## src/rtl/elevator_controller_param.sv

```systemverilog
// Single-car collective (SCAN) elevator controller with configurable floor count,
// per-floor travel time and door dwell time.
module elevator_controller_param #(
    parameter int FLOORS      = 8,
    parameter int MOVE_CYCLES = 2,
    parameter int DOOR_CYCLES = 4,
    localparam int FW         = $clog2(FLOORS)
) (
    input  logic              clock,
    input  logic              reset,
    input  logic              req_valid,
    input  logic [FW-1:0]     req_floor,
    input  logic              emergency,
    input  logic              over_weight,
    input  logic              IR_sensor,
    output logic              up,
    output logic              down,
    output logic              idle,
    output logic              door,
    output logic              emergency_stop,
    output logic [FW-1:0]     current_floor,
    output logic [FLOORS-1:0] requests,
    output logic [FW-1:0]     min_request,
    output logic [FW-1:0]     max_request
);

    localparam int MCW = (MOVE_CYCLES > 1) ? $clog2(MOVE_CYCLES) : 1;
    localparam int DCW = (DOOR_CYCLES > 1) ? $clog2(DOOR_CYCLES) : 1;

    typedef enum logic [1:0] {ST_IDLE, ST_MOVE, ST_DOOR, ST_EMERG} state_t;

    state_t             state, state_n;
    logic               dir_up, dir_up_n;
    logic [FW-1:0]      floor_n;
    logic [FLOORS-1:0]  requests_n;
    logic [MCW-1:0]     move_cnt, move_cnt_n;
    logic [DCW-1:0]     dwell_cnt, dwell_cnt_n;
    logic [FW-1:0]      next_floor;
    logic               has_above, has_below, beyond;
    logic               req_in_range, req_here, latch_ok;

    always_ff @(posedge clock or posedge reset) begin
        if (reset) begin
            state         <= ST_IDLE;
            current_floor <= '0;
            requests      <= '0;
            dir_up        <= 1'b1;
            move_cnt      <= '0;
            dwell_cnt     <= '0;
        end else begin
            state         <= state_n;
            current_floor <= floor_n;
            requests      <= requests_n;
            dir_up        <= dir_up_n;
            move_cnt      <= move_cnt_n;
            dwell_cnt     <= dwell_cnt_n;
        end
    end

    // Pending requests relative to the car now and to the floor it is about to reach
    always_comb begin
        has_above  = 1'b0;
        has_below  = 1'b0;
        beyond     = 1'b0;
        next_floor = current_floor;
        if (dir_up && current_floor != FW'(FLOORS - 1))
            next_floor = current_floor + FW'(1);
        else if (!dir_up && current_floor != '0)
            next_floor = current_floor - FW'(1);
        for (int i = 0; i < FLOORS; i++) begin
            if (requests[i]) begin
                if (i > int'(current_floor)) has_above = 1'b1;
                if (i < int'(current_floor)) has_below = 1'b1;
                if (dir_up ? (i > int'(next_floor)) : (i < int'(next_floor))) beyond = 1'b1;
            end
        end
    end

    always_comb begin
        state_n     = state;
        floor_n     = current_floor;
        requests_n  = requests;
        dir_up_n    = dir_up;
        move_cnt_n  = move_cnt;
        dwell_cnt_n = dwell_cnt;

        req_in_range = int'(req_floor) < FLOORS;
        req_here     = req_valid && (req_floor == current_floor);
        latch_ok     = req_valid && req_in_range && !emergency && (state != ST_EMERG)
                       && !((state == ST_DOOR) && req_here);
        if (latch_ok)
            requests_n[req_floor] = 1'b1;

        if (emergency) begin
            state_n     = ST_EMERG;
            move_cnt_n  = '0;
            dwell_cnt_n = '0;
        end else begin
            case (state)
                ST_IDLE: begin
                    if (requests[current_floor]) begin
                        state_n                    = ST_DOOR;
                        requests_n[current_floor]  = 1'b0;
                        dwell_cnt_n                = '0;
                    end else if (!over_weight) begin
                        if (has_above && (dir_up || !has_below)) begin
                            state_n    = ST_MOVE;
                            dir_up_n   = 1'b1;
                            move_cnt_n = '0;
                        end else if (has_below) begin
                            state_n    = ST_MOVE;
                            dir_up_n   = 1'b0;
                            move_cnt_n = '0;
                        end
                    end
                end
                ST_MOVE: begin
                    if (move_cnt == MCW'(MOVE_CYCLES - 1)) begin
                        move_cnt_n = '0;
                        floor_n    = next_floor;
                        // Arrival clear is applied after the latch so it wins
                        if (requests[next_floor]) begin
                            state_n                 = ST_DOOR;
                            requests_n[next_floor]  = 1'b0;
                            dwell_cnt_n             = '0;
                        end else if (!beyond) begin
                            state_n = ST_IDLE;
                        end
                    end else begin
                        move_cnt_n = move_cnt + MCW'(1);
                    end
                end
                ST_DOOR: begin
                    if (IR_sensor || over_weight || req_here) begin
                        dwell_cnt_n = '0;
                    end else if (dwell_cnt == DCW'(DOOR_CYCLES - 1)) begin
                        state_n     = ST_IDLE;
                        dwell_cnt_n = '0;
                    end else begin
                        dwell_cnt_n = dwell_cnt + DCW'(1);
                    end
                end
                default: begin
                    state_n     = ST_IDLE;
                    move_cnt_n  = '0;
                    dwell_cnt_n = '0;
                end
            endcase
        end
    end

    always_comb begin
        min_request = current_floor;
        max_request = current_floor;
        for (int i = FLOORS - 1; i >= 0; i--)
            if (requests[i]) min_request = FW'(i);
        for (int i = 0; i < FLOORS; i++)
            if (requests[i]) max_request = FW'(i);
    end

    assign idle           = (state == ST_IDLE);
    assign up             = (state == ST_MOVE) && dir_up;
    assign down           = (state == ST_MOVE) && !dir_up;
    assign door           = (state == ST_DOOR);
    assign emergency_stop = (state == ST_EMERG);

endmodule

```

## config.mk

```make
export PLATFORM = asap7
export DESIGN_NAME = elevator_controller_param
export DESIGN_NICKNAME = d
export VERILOG_FILES = /design/src/rtl/elevator_controller_param.sv
export SDC_FILE = /design/constraint.sdc
export NUM_CORES = 1
export LEC_CHECK = 0
export ABC_AREA = 1
export BUFFER_PORTS_ARGS = -buffer_cell BUFx2_ASAP7_75t_R
export CAP_MARGIN = 20
export CORE_AREA = 1.2 1.2 10.3 8.3
export CORNER = WC
export DETAILED_ROUTE_END_ITERATION = 8
export DIE_AREA = 0 0 11.5 9.5
export PLACE_DENSITY = 0.81
export SYNTH_ARGS = -nofsm -noshare
export SYNTH_HDL_FRONTEND = slang
export SYNTH_SLANG_ARGS = --single-unit
```

## constraint.sdc

```tcl
# times in ps, capacitances in fF
create_clock -name clock -period 540 [get_ports clock]
set_input_delay 108 -clock clock [delete_from_list [all_inputs] [get_ports clock]]
set_output_delay 108 -clock clock [all_outputs]
set_load 0.5 [all_outputs]
```

# --- After elaboration in Yosys (flattened, before gate mapping) ---
# Index checks and enable logic that the tools add are counted.
word_totals:
  ff_bits: 17
  inputBits: 9
  output_inout_bits: 22
  elab_cells: 211
op_classes:
  add_sub_neg: 4
  magnitude_cmp: 34
  eq_ne: 19
  mux: 112
  bitwise: 8
  n_reduce_logical: 28
ops:
  columns: ["operator", "count"]
  rows:
  - ["$mux W1", 64]
  - ["$mux W3", 18]
  - ["$mux W8", 5]
  - ["$mux W2", 16]
  - ["$gt A3 B3 Y1 const A", 8]
  - ["$lt A3 B3 Y1 const A", 6]
  - ["$ne A3 B3 Y1 const B", 6]
  - ["$and A8 B8 Y8", 2]
  - ["$not A8 Y8", 2]
  - ["$pmux W8 S2", 1]
  - ["$logic_and A1 B1 Y1", 13]
  - ["$gt A2 B3 Y1 const A", 4]
  - ["$lt A1 B3 Y1 const A", 4]
  - ["$lt A2 B3 Y1 const A", 4]
  - ["$lt A3 B4 Y1 const B", 3]
  - ["$pmux W2 S3", 2]
  - ["$demux W1 S3", 3]
  - ["$ge A3 B1 Y1 const B", 3]
  - ["$or A8 B8 Y8", 1]
  - ["$bmux W1 S3", 2]
  - ["$eq A2 B2 Y1 const B", 3]
  - ["$gt A1 B3 Y1 const A", 2]
  - ["$ne A3 B2 Y1 const B", 2]
  - ["$reduce_and A3 Y1", 2]
  - ["other kinds (21)", 29]

# --- Depth between registers and ports, before layout ---
# Gate-level depths: netlist of the first run.
logic_depth:
  ltp_word: 27
  mapped_depth: 13
  ltp_nobuf: 11

# --- Worst setup path after synthesis of the first run ---
# No wires, ideal clock.
synth_timing:
  kind: "register -> register"
  startpoint: "register current_floor[2]"
  endpoint: "register requests[4]"
  setup_time_ps: 37.1
  arrival_time_ps: 435.1
  required_time_ps: 502.9
  setup_slack_ps: 67.8
  path_stages_with_launch: 11
  n_path_buf: 1
  cell_sequence: "DFFASRHQNx1 -> BUFx6f -> NAND2x1 -> NAND2x1 -> NAND2x2 -> AOI21x1 -> OAI21x1 -> NAND2x2 -> NAND2x2 -> OAI21x1 -> AOI21x1"
synth_between:
  elab_chain_len: 14
  word_cells_on_any_way: 37
  classes_between: "2 x add/sub; 4 x order compare; 2 x eq/ne; 16 x mux; 4 x bitwise; 9 x reduce/logical"
synth_rtl:
  columns: ["item", "line", "rtl"]
  rows:
  - ["from (decl)", "21", "output logic [FW-1:0] current_floor,"]
  - ["from (signal assigned)", "52", "current_floor <= floor_n;"]
  - ["parallel branches: the longest is 13 deep, another holds $lt A3 B4 Y1", null, null]
  - ["$mux W8 *", "94", "if (emergency) begin"]
  - ["named net requests_n[4]", "35", "logic [FLOORS-1:0] requests_n;"]
  - ["to (signal assigned)", "53", "requests <= requests_n;"]
  - ["to (decl)", "22", "output logic [FLOORS-1:0] requests,"]
# Mark *: on every way through the listed nets, which the timed path passes. The select of a mux whose other input is x is not followed.
# A chain may end at the register's enable or synchronous reset.

# --- Worst setup path after layout of the first run ---
# Ends and elaborated chain as after synthesis.

==> flow_metrics.env, run 1 <==
export IMPL_grtUsagem3_pct=18.8
export IMPL_syn_to_final_growth_pct=9.16
export IMPL_drt_initial_drc_count=95
export IMPL_cp_cell_sequence="BUFx2 > NAND2x1 > NAND2x1 > NAND2x2 > AOI21x1 > OAI21x1 > NAND2x2 > NAND2x2 > OAI21x1 > AOI21x1"
export IMPL_synth_top_area_share_pct=17.8
export IMPL_path_clk_slew_ps=51
export IMPL_tightest_slew_ps=140
export IMPL_period_minus_slack_ps=525
export IMPL_track_usage_pct=9.42
export IMPL_core_area_um2=60.9
export IMPL_port_buffers=30
export IMPL_crit_top_cell="NAND2x2"
export IMPL_wl_um=831
export IMPL_design_die_area_um2=109
export IMPL_routed_via_density=7.10
export IMPL_antenna_cells=0
export IMPL_power_density_nw_per_um2=11900
export IMPL_initial_utilization_pct=59.4
export IMPL_yosysTopAreaCell="DFFASRHQNx1"
export IMPL_end_kind="flip-flop"
export IMPL_grt_overflow=0
export IMPL_numCtsBuffers=3
export IMPL_grt_first_pass_wirelength_mm=1.32
export IMPL_power_frac_clock_pct=3.3
export IMPL_syn_avg_cell_area_um2=0.112
export IMPL_antenna_left=0
export IMPL_final_cell_mix="BUFx2, INVx1, OAI21x1, NAND2x1, AOI21x1"
export IMPL_crit_path_top_delay_cell="DFFASRHQNx1"
export IMPL_cts_sinks=17
export IMPL_grt_pass1_vias=2618
export IMPL_cts_tree="done"
export IMPL_hold_class="input pin to async pin"
export IMPL_synth_area_leaders="DFFASRHQNx1, OAI21x1, AOI21x1, NAND2x1, AO21x1"
export IMPL_slowest_delay_ps=138
export IMPL_finalSetupViolations=0
export IMPL_layout_drive_gt1_share_pct=28.1
export IMPL_ys_warn_count=1
export IMPL_dp_cells=415
export IMPL_row_count=25
export IMPL_finalNonFillerCells=420
export IMPL_pwr_share_comb_pct=82.3
export IMPL_p_seq_share_pct=14.4
export IMPL_ff2ff_setup_slack_ps=15
export IMPL_crit_family="simple AND/OR/NAND/NOR gates"
export IMPL_grt_busiest_layer="M2"
export IMPL_cts_buffer_depth=2
export IMPL_cts_root_buf="BUFx2"
export IMPL_critical_path_class="flip-flop to flip-flop"
export IMPL_dp_hpwl_um=700
export IMPL_status="finished, final reports clean"
export IMPL_arrival_ps=565
export IMPL_dr_wl_m4_um=118
export IMPL_htreeDepth=1
export IMPL_wl_per_cell_um=1.98
export IMPL_syn_area_um2=36.1
export IMPL_start_kind="flip-flop"
export IMPL_die_w_um=11.5
export IMPL_max_freq_mhz=1900
export IMPL_layout_nets=380
export IMPL_rsz0062_at_grt="false"
export IMPL_synth_seq_area_share_pct=17.8
export IMPL_cp_required_ps=580
export IMPL_gp_congestion=0.616
export IMPL_dr_pass1_iters=4
export IMPL_route_m3_wl_um=389
export IMPL_yosysUniqueCellTypes=33
export IMPL_slew_headroom_pct=56.2
export IMPL_hold_viol=0
export IMPL_remaining_drc_errors=0
export IMPL_tns_ps=0
export IMPL_p_int_uw=201
export IMPL_critPathBufInv=1
export IMPL_cap_violations=0
export IMPL_p_leak_uw=0.401
export IMPL_use_m2_pct=23.1
export IMPL_critPathMaxFanout=8
export IMPL_m2_length_um=310
export IMPL_switchingPower_uw=269
export IMPL_slew_violations=0
export IMPL_peakVddDrop_uv=3230
export IMPL_grt_max_degree=18
export IMPL_final_common_cell="BUFx2"
export IMPL_fin_crit_sh_pct=97.2
export IMPL_clock_latency_ps=68
export IMPL_synth_cells=322
export IMPL_synth_seq_cells=17
export IMPL_clock_skew_ps=7.34
export IMPL_dr_total_vias=2983
export IMPL_switching_share_pct=57.2
export IMPL_nFillCells=351
export IMPL_holdWs_ps=35.7
export IMPL_m4_usage_pct=2.19
export IMPL_die_h_um=9.50
export IMPL_hold_buffers=0
export IMPL_ioPinCount=31
-- power by group through the flow --
stage / clock, µW / combinational (µW) / sequential, µW
6_report: 15.5 / 387 / 67.6
2_1_floorplan: 0 / 358 / 54.6
3_3_place_gp: 0 / 378 / 68.1
5_1_grt: 16.6 / 405 / 68.5
4_1_cts: 15.9 / 385 / 66.7
3_5_place_dp: 0 / 382 / 68.3
-- area by class of cell --
type / instances / area [µm²] / area share [%]
clock buffers: 4 / 0.292 / 0.739
inverters: 51 / 2.52 / 6.39
multi-input cells: 235 / 24.5 / 62.2
flip-flops and latches: 17 / 6.44 / 16.3
well taps: 50 / 1.46 / 3.70
tie cells: 17 / 0.744 / 1.88
repair buffers: 46 / 3.47 / 8.80
-- metrics by stage --
step	power (µW)	cell area, µm²	worst slack [ps]	util [%]
after floorplan	413	36.8	67.8	-
after global placement	446	39.1	32.4	64.2
after detailed placement	451	39.1	24.6	64.2
after CTS	467	39.4	11.4	64.8
after global routing	490	39.5	3.24	64.8
final	470	39.5	15.1	64.8
-- cell families (layout without fill, tap and decap cells) --
logic type	after synthesis	in the layout	share of synthesized area, %
simple gates	109	109	29.0
compound gates	122	122	37.0
xor+xnor	4	4	1.77
flops	17	17	17.8
buf+inv	69	101	14.2
other cells	1	17	0.121
-- path summary, 6_finish.rpt --
path                       depth (start not counted)                to              from
max                                               10       requests[4]  current_floor[2]
min                                                2            dir_up             reset
max reg2reg                                       10       requests[4]  current_floor[2]
min reg2reg                                        3      dwell_cnt[1]      dwell_cnt[1]
max in group asynchronous                          3  current_floor[0]             reset
min in group clock                                 4          state[1]         emergency
-- cell usage after synthesis --
cell         count
NOR2x1          22
XNOR2x2          1
BUFx3            2
BUFx12f          4
INVx4            1
XOR2x2           3
OAI21x1         35
AO32x1           3
TIEHIx1          1
INVx8            1
OAI22x1          3
INVx1           40
NAND2x2          7
BUFx2            3
NOR2x2           3
OR2x2            1
INVx2            8
AND3x1          11
OA21x2          18
AOI21x1         32
AND2x2          10
BUFx5            3
INVx3            1
NOR3x1           1
AOI22x1          4
BUFx6f           4
AO21x1          27
OR3x1           14
NAND2x1         35
BUFx4f           2
NAND3x1          4
DFFASRHQNx1     17
OR4x1            1
-- registers in the layout (all words and copies together) (netlist names) --
signal / count
current_floor: 3
dir_up: 1
dwell_cnt: 2
move_cnt: 1
requests: 8
state: 2
-- layer usage --
layer | part of all wire (%) | vias to the layer above
M7 | 0 | -
M6 | 0 | 0
M5 | 1.4 | 0
M4 | 14 | 12
M3 | 47 | 243
M2 | 37 | 1587
M1 | - | 1141
-- repair_timing --
| action | in CTS | in global routing |
|---|---|---|
| endpoints found under the setup margin | 1 | 1 |
| gates resized for setup | 0 | 1 |
| endpoints found under the hold margin | 0 | 0 |
| setup buffers | 1 | 0 |
| pin swaps | 0 | 0 |
Note: power is estimated with default switching activity, not from simulation.
==> inputs of run 2 (changes only) <==
--- a/config.mk
+++ b/config.mk
@@ -5,14 +5,14 @@
 export SDC_FILE = /design/constraint.sdc
 export NUM_CORES = 1
 export LEC_CHECK = 0
-export ABC_AREA = 1
 export BUFFER_PORTS_ARGS = -buffer_cell BUFx2_ASAP7_75t_R
 export CAP_MARGIN = 20
-export CORE_AREA = 1.2 1.2 10.3 8.3
+export CORE_AREA = 1.2 1.2 9.5 7.7
 export CORNER = WC
 export DETAILED_ROUTE_END_ITERATION = 8
-export DIE_AREA = 0 0 11.5 9.5
+export DIE_AREA = 0 0 10.7 8.9
 export PLACE_DENSITY = 0.81
+export SLEW_MARGIN = 20
 export SYNTH_ARGS = -nofsm -noshare
 export SYNTH_HDL_FRONTEND = slang
 export SYNTH_SLANG_ARGS = --single-unit
==> run 2 against run 1 <==
Design area fell by 13%; combinational power down 23%; synthesized cell count decreased by 17%; critical path depth is 2 lower; total power shrank 17%; worst hold slack better by 2.8 ps; clock-buffer cell count stayed put; setup slack worse by 2.6 ps; highest routed layer unchanged.
==> flow_metrics.env, run 2 <==
export IMPL_status="finished, final reports clean"
export IMPL_antenna_left=0
export IMPL_hold_viol=0
export IMPL_cp_endpoint="requests[4]"
export IMPL_peakVddDrop_uv=5510
export IMPL_rsz0062_at_grt="false"
export IMPL_startpoint="current_floor[1]"
export IMPL_tns_ps=0
export IMPL_gp_congestion=0.621
export IMPL_dr_pass1_iters=4
export IMPL_numCtsBuffers=3
export IMPL_syn_to_final_growth_pct=15.8
export IMPL_synth_seq_cells=17
export IMPL_synthSimpleGateAreaFrac_pct=28.9
export IMPL_arrival_ps=597
export IMPL_holdWs_ps=38.5
export IMPL_drt_initial_drc_count=72
export IMPL_grt_pass1_vias=2422
export IMPL_wl_um=779
export IMPL_synth_adder_area_share_pct=0
export IMPL_grt_first_pass_wirelength_mm=1.21
export IMPL_cts_tree="done"
export IMPL_yosysTopAreaCell="DFFASRHQNx1"
export IMPL_dp_hpwl_um=604
export IMPL_syn_area_um2=29.5
export IMPL_final_common_cell="BUFx2"
export IMPL_max_freq_mhz=1900
export IMPL_clock_latency_ps=70
export IMPL_tightest_slew_ps=140
export IMPL_cp_cell_sequence="BUFx3 > BUFx2 > OR4x1 > AO21x1 > AO32x1 > BUFx2 > OR5x1 > OA211x2"
export IMPL_crit_top_cell="BUFx2"
export IMPL_design_die_area_um2=95.2
export IMPL_synthFlopType="DFFASRHQNx1"
export IMPL_grt_overflow=0
export IMPL_reg2reg_from="current_floor[1]"
export IMPL_cts_sinks=17
export IMPL_ioPinCount=31
export IMPL_critical_path_class="flip-flop to flip-flop"
export IMPL_p_leak_uw=0.359
export IMPL_cap_violations=0
export IMPL_top_regs="requests: 8 flops, current_floor: 3 flops"
export IMPL_fin_util_pct=67.0
export IMPL_yosysMostFrequentCell="AO21x1"
export IMPL_layout_drive_gt1_share_pct=38.6
export IMPL_ff2ff_setup_slack_ps=12
export IMPL_largest_reg_flops=8
export IMPL_row_count=23
export IMPL_layout_nets=326
export IMPL_place_area_um2=33.1
export IMPL_remaining_drc_errors=0
export IMPL_power_density_nw_per_um2=11500
export IMPL_async_flop_share_pct=100
export IMPL_rr_endpoint="requests[4]"
export IMPL_cp_required_ps=609
export IMPL_initial_utilization_pct=57.8
export IMPL_cts_root_buf="BUFx2"
export IMPL_reg2reg_depth=8
export IMPL_routed_via_density=7.74
export IMPL_synth_cells=268
export IMPL_final_cell_mix="BUFx2, AO21x1, INVx1"
export IMPL_synth_compound_area_share_pct=34.8
export IMPL_critPathMaxFanout=6
export IMPL_hold_class="input pin to async pin"
export IMPL_slowest_delay_ps=108
export IMPL_ys_warn_count=1
export IMPL_synth_comb_area_leader="compound AO/OA/AOI/OAI gates"
export IMPL_htreeDepth=1
export IMPL_fin_crit_sh_pct=97.7
export IMPL_port_buffers=30
export IMPL_max_flop_register="requests"
export IMPL_synth_xor_area_share_pct=2.23
export IMPL_dr_total_vias=2803
export IMPL_cts_buffer_depth=2
export IMPL_start_kind="flip-flop"
export IMPL_clock_skew_ps=8.02
export IMPL_slew_violations=0
export IMPL_place_ws_ps=9.47
export IMPL_period_minus_slack_ps=528
export IMPL_die_h_um=8.90
export IMPL_grt_max_degree=18
export IMPL_crit_family="compound AO/OA/AOI/OAI gates"
export IMPL_ys_top_cells_by_count="AO21x1, INVx1, BUFx2, OA21x2"
export IMPL_critical_path_depth=8
export IMPL_synth_seq_area_share_pct=21.9
export IMPL_track_usage_pct=9.95
export IMPL_die_w_um=10.7
export IMPL_hold_buffers=0
export IMPL_syn_avg_cell_area_um2=0.110
export IMPL_crit_path_top_delay_cell="DFFASRHQNx1"
export IMPL_wl_per_cell_um=2.15
export IMPL_yosysUniqueCellTypes=29
export IMPL_critPathBufInv=3
export IMPL_path_clk_slew_ps=54
export IMPL_finalSetupViolations=0
export IMPL_antenna_cells=0
export IMPL_synth_top_area_share_pct=21.9
export IMPL_end_kind="flip-flop"
export IMPL_synth_area_leaders="DFFASRHQNx1, AO21x1, OA21x2, BUFx2, AND3x1"
export IMPL_core_area_um2=51.0
export IMPL_slew_headroom_pct=56.2
export IMPL_post_route_cell_area_um2=34.1
export IMPL_setup_ws_ps=12.4
## run 2: cell count changes after synthesis, sizes merged, moves of 6 or more
| cell | change |
|---|---|
| NOR2 | -16 |
| AND2 | +6 |
| AO21 | +9 |
| NAND2 | -29 |
| AOI21 | -26 |
| INV | -24 |
| AND3 | +6 |
| OR4 | +8 |
| OAI21 | -30 |
| BUF | +11 |
| AND4 | +6 |
| OA211 | +12 |
## run 2: cell families after synthesis
group	count (synthesis)
compound gates	96
simple gates	94
buf+inv	56
flops	17
xor+xnor	4
other cells	1
## run 2: timing repair
item | in CTS | in global routing
setup buffers | 2 | 1
endpoints found under the setup margin | 3 | 8
resized for setup | 0 | 3
## run 2: layer usage
metal | part of all wire, % | GRT usage, % | wire length, µm | vias up
M1 | - | - | - | 1034
M7 | 0 | 0 | 0 | -
M3 | 45 | 18.4 | 348 | 296
M6 | 0 | 0 | 0 | 0
M4 | 20 | 4.44 | 152 | 24
M2 | 34 | 24.4 | 265 | 1449
M5 | 1.5 | 1.04 | 12 | 0
## run 2: through the flow
step                      total power [µW]  std cells
final                                  392        362
after global routing                   407        362
after CTS                              386        359
after detailed placement               364        353
after global placement                 361        353
after floorplan                        316        284
## run 2: area by class of cell
class	instances	area [µm²]
multi-input combinational	194	19.4
fill	311	16.8
sequential	17	6.44
timing repair buffer	57	4.53
tap	46	1.34
inverter	27	1.21
tie	17	0.744
clock buffer	4	0.423
## run 2: where the power goes
part | internal, µW | switching [µW]
combinational | 151 | 147
clock | 10.5 | 10.1
sequential | 47.0 | 25.9
total | 209 | 183
## run 2: how the worst min path moves through the flow
| stage | startpoint | end | slack, ps | cells past startpoint |
|---|---|---|---|---|
| after floorplan | dwell_cnt[0] | dwell_cnt[0] | 110 | 2 |
| after global placement | dwell_cnt[1] | dwell_cnt[1] | 117 | 2 |
| after detailed placement | dwell_cnt[0] | dwell_cnt[0] | 116 | 2 |
| after CTS | reset | dwell_cnt[1] | 92 | 2 |
| after global routing | reset | requests[7] | 40 | 2 |
| final | reset | requests[1] | 39 | 2 |
==> inputs of run 3 (changes only) <==
--- a/config.mk
+++ b/config.mk
@@ -7,11 +7,12 @@
 export LEC_CHECK = 0
 export BUFFER_PORTS_ARGS = -buffer_cell BUFx2_ASAP7_75t_R
 export CAP_MARGIN = 20
-export CORE_AREA = 1.2 1.2 9.5 7.7
+export CORE_AREA = 1.2 1.2 9.4 7.6
 export CORNER = WC
+export CTS_BUF_LIST = BUFx8_ASAP7_75t_R
 export DETAILED_ROUTE_END_ITERATION = 8
-export DIE_AREA = 0 0 10.7 8.9
-export PLACE_DENSITY = 0.81
+export DIE_AREA = 0 0 10.6 8.8
+export PLACE_DENSITY = 0.83
 export SLEW_MARGIN = 20
 export SYNTH_ARGS = -nofsm -noshare
 export SYNTH_HDL_FRONTEND = slang
==> run 3 against run 2 <==
Non-clock buffer count is 9 higher; critical path depth is the same; flip-flop and latch count stayed put; combinational power increased by 6%; worst hold slack improved by 44 ps; sequential power fell by 5.3%; final cell count increased by 2.5%; total power grew 4.8%; sequential share of layout area shrank 0.36 points; design area increased by 2.0%; critical path type unchanged; critical endpoint is now requests[6].
==> flow_metrics.env, run 3 (synthesis results as in run 2) <==
export IMPL_status="finished, final reports clean"
export IMPL_max_freq_mhz=1890
export IMPL_row_count=23
export IMPL_numCtsBuffers=3
export IMPL_critPathBufInv=1
export IMPL_track_usage_pct=10.1
export IMPL_grt_first_pass_wirelength_mm=1.20
export IMPL_pwr_share_comb_pct=76.8
export IMPL_dr_total_vias=2900
export IMPL_fin_crit_sh_pct=98.2
export IMPL_top_layer="M5"
export IMPL_critical_path_class="flip-flop to flip-flop"
export IMPL_crit_path_top_delay_cell="DFFASRHQNx1"
export IMPL_holdWs_ps=82.2
export IMPL_final_common_cell="BUFx2"
export IMPL_dp_hpwl_um=602
export IMPL_top_regs="requests: 8 flops, current_floor: 3 flops"
export IMPL_port_buffers=30
export IMPL_core_area_um2=50.6
export IMPL_p_int_uw=222
export IMPL_route_m3_wl_um=339
export IMPL_cts_sinks=17
export IMPL_switchingPower_uw=188
export IMPL_ff2ff_setup_slack_ps=10
export IMPL_p_leak_uw=0.366
export IMPL_ioPinCount=31
export IMPL_clock_latency_ps=63
export IMPL_dr_wl_m4_um=159
export IMPL_tns_ps=0
export IMPL_arrival_ps=587
export IMPL_setup_ws_ps=9.67
export IMPL_critPathMaxFanout=7
export IMPL_remaining_drc_errors=0
export IMPL_m2_length_um=270
export IMPL_grt_max_degree=31
export IMPL_final_cell_mix="BUFx2, AO21x1, INVx1"
export IMPL_wl_um=789
export IMPL_power_frac_clock_pct=6.4
export IMPL_p_seq_share_pct=16.8
export IMPL_peakVddDrop_uv=5230
export IMPL_startpoint="current_floor[1]"
export IMPL_drt_initial_drc_count=115
export IMPL_layout_nets=335
export IMPL_start_kind="flip-flop"
export IMPL_slowest_delay_ps=98
export IMPL_layout_drive_gt1_share_pct=40.0
export IMPL_design_die_area_um2=93.3
export IMPL_cp_cell_sequence="BUFx3 > XNOR2x1 > OA33x2 > AND2x2 > AO32x1 > OR4x1 > OR3x1 > OA211x2"
export IMPL_slew_violations=0
export IMPL_htreeDepth=1
export IMPL_max_flop_register="requests"
export IMPL_finalSetupViolations=0
export IMPL_period_minus_slack_ps=530
export IMPL_switching_share_pct=45.8
export IMPL_path_clk_slew_ps=22
export IMPL_cp_required_ps=597
export IMPL_clock_skew_ps=2.54
export IMPL_hold_class="input pin to async pin"
export IMPL_initial_utilization_pct=58.2
export IMPL_largest_reg_flops=8
export IMPL_crit_family="compound AO/OA/AOI/OAI gates"
export IMPL_hold_viol=0
export IMPL_antenna_left=0
export IMPL_rsz0062_at_grt="false"
export IMPL_place_ws_ps=3.46
export IMPL_slew_headroom_pct=50.3
export IMPL_post_route_cell_area_um2=34.8
export IMPL_tightest_slew_ps=159
export IMPL_syn_to_final_growth_pct=18.1
export IMPL_dr_pass1_iters=4
export IMPL_cts_root_buf="BUFx8"
export IMPL_power_density_nw_per_um2=11800
export IMPL_die_h_um=8.80
export IMPL_grt_pass1_vias=2370
export IMPL_gp_congestion=0.612
export IMPL_place_area_um2=33.5
export IMPL_die_w_um=10.6
export IMPL_cts_tree="done"
export IMPL_antenna_cells=0
export IMPL_p_total_uw=411
export IMPL_grt_overflow=0
export IMPL_end_kind="flip-flop"
export IMPL_routed_via_density=7.82
export IMPL_wl_per_cell_um=2.13
export IMPL_reg2reg_from="current_floor[1]"
export IMPL_cap_violations=0
export IMPL_cts_buffer_depth=2
-- run 3: worst reg2reg max path, stage by stage (launching register included) --
cell and delay [ps]:
DFFASRHQNx1 98, BUFx3 46, XNOR2x1 42, OA33x2 67
AND2x2 32, AO32x1 67, OR4x1 71, OR3x1 46
OA211x2 55
-- run 3: stage by stage --
stage / cells / util, %
after floorplan: 284 / -
after global placement: 359 / 66.3
after detailed placement: 359 / 66.3
after CTS: 365 / 67.8
after global routing: 371 / 68.7
final: 371 / 68.7
-- run 3: cell type report --
| cell class | count | area (µm²) |
|---|---|---|
| multi-input cells | 194 | 19.4 |
| fillers | 318 | 15.8 |
| flip-flops and latches | 17 | 6.44 |
| repair buffers | 66 | 5.03 |
| well taps | 46 | 1.34 |
| inverters | 27 | 1.20 |
| tie cells | 17 | 0.744 |
| clock buffers | 3 | 0.525 |
| clock inverters | 1 | 0.0875 |
-- run 3: routing by layer --
metal | vias to the layer above | GRT usage (%)
M2 | 1493 | 25.9
M1 | 1052 | -
M3 | 335 | 17.6
M7 | - | 0
M6 | 0 | 0
M5 | 0 | 2.40
M4 | 20 | 3.85
-- run 3: power by group through the flow --
stage | clock [µW] | combinational [µW] | sequential (µW)
detailed placement | 0 | 295 | 72.3
floorplan | 0 | 261 | 55.1
finish | 26.3 | 315 | 69.0
global placement | 0 | 293 | 72.7
global route | 27.2 | 329 | 70.3
CTS | 26.3 | 300 | 70.0
-- run 3: worst paths after layout --
kind | to | cells after the start
max | requests[6] | 8
min | requests[0] | 2
max reg2reg | requests[6] | 8
min reg2reg | dwell_cnt[0] | 2
max in group asynchronous | current_floor[1] | 3
min in group clock | dir_up | 4
-- run 3: repair_timing --
item                                   4_1_cts  5_1_grt
endpoints found under the hold margin        0        0
hold buffers                                 0        0
pin swaps                                    0        4
setup endpoints to repair                    2        5
setup buffers                                2        6
resized for setup                            0        3
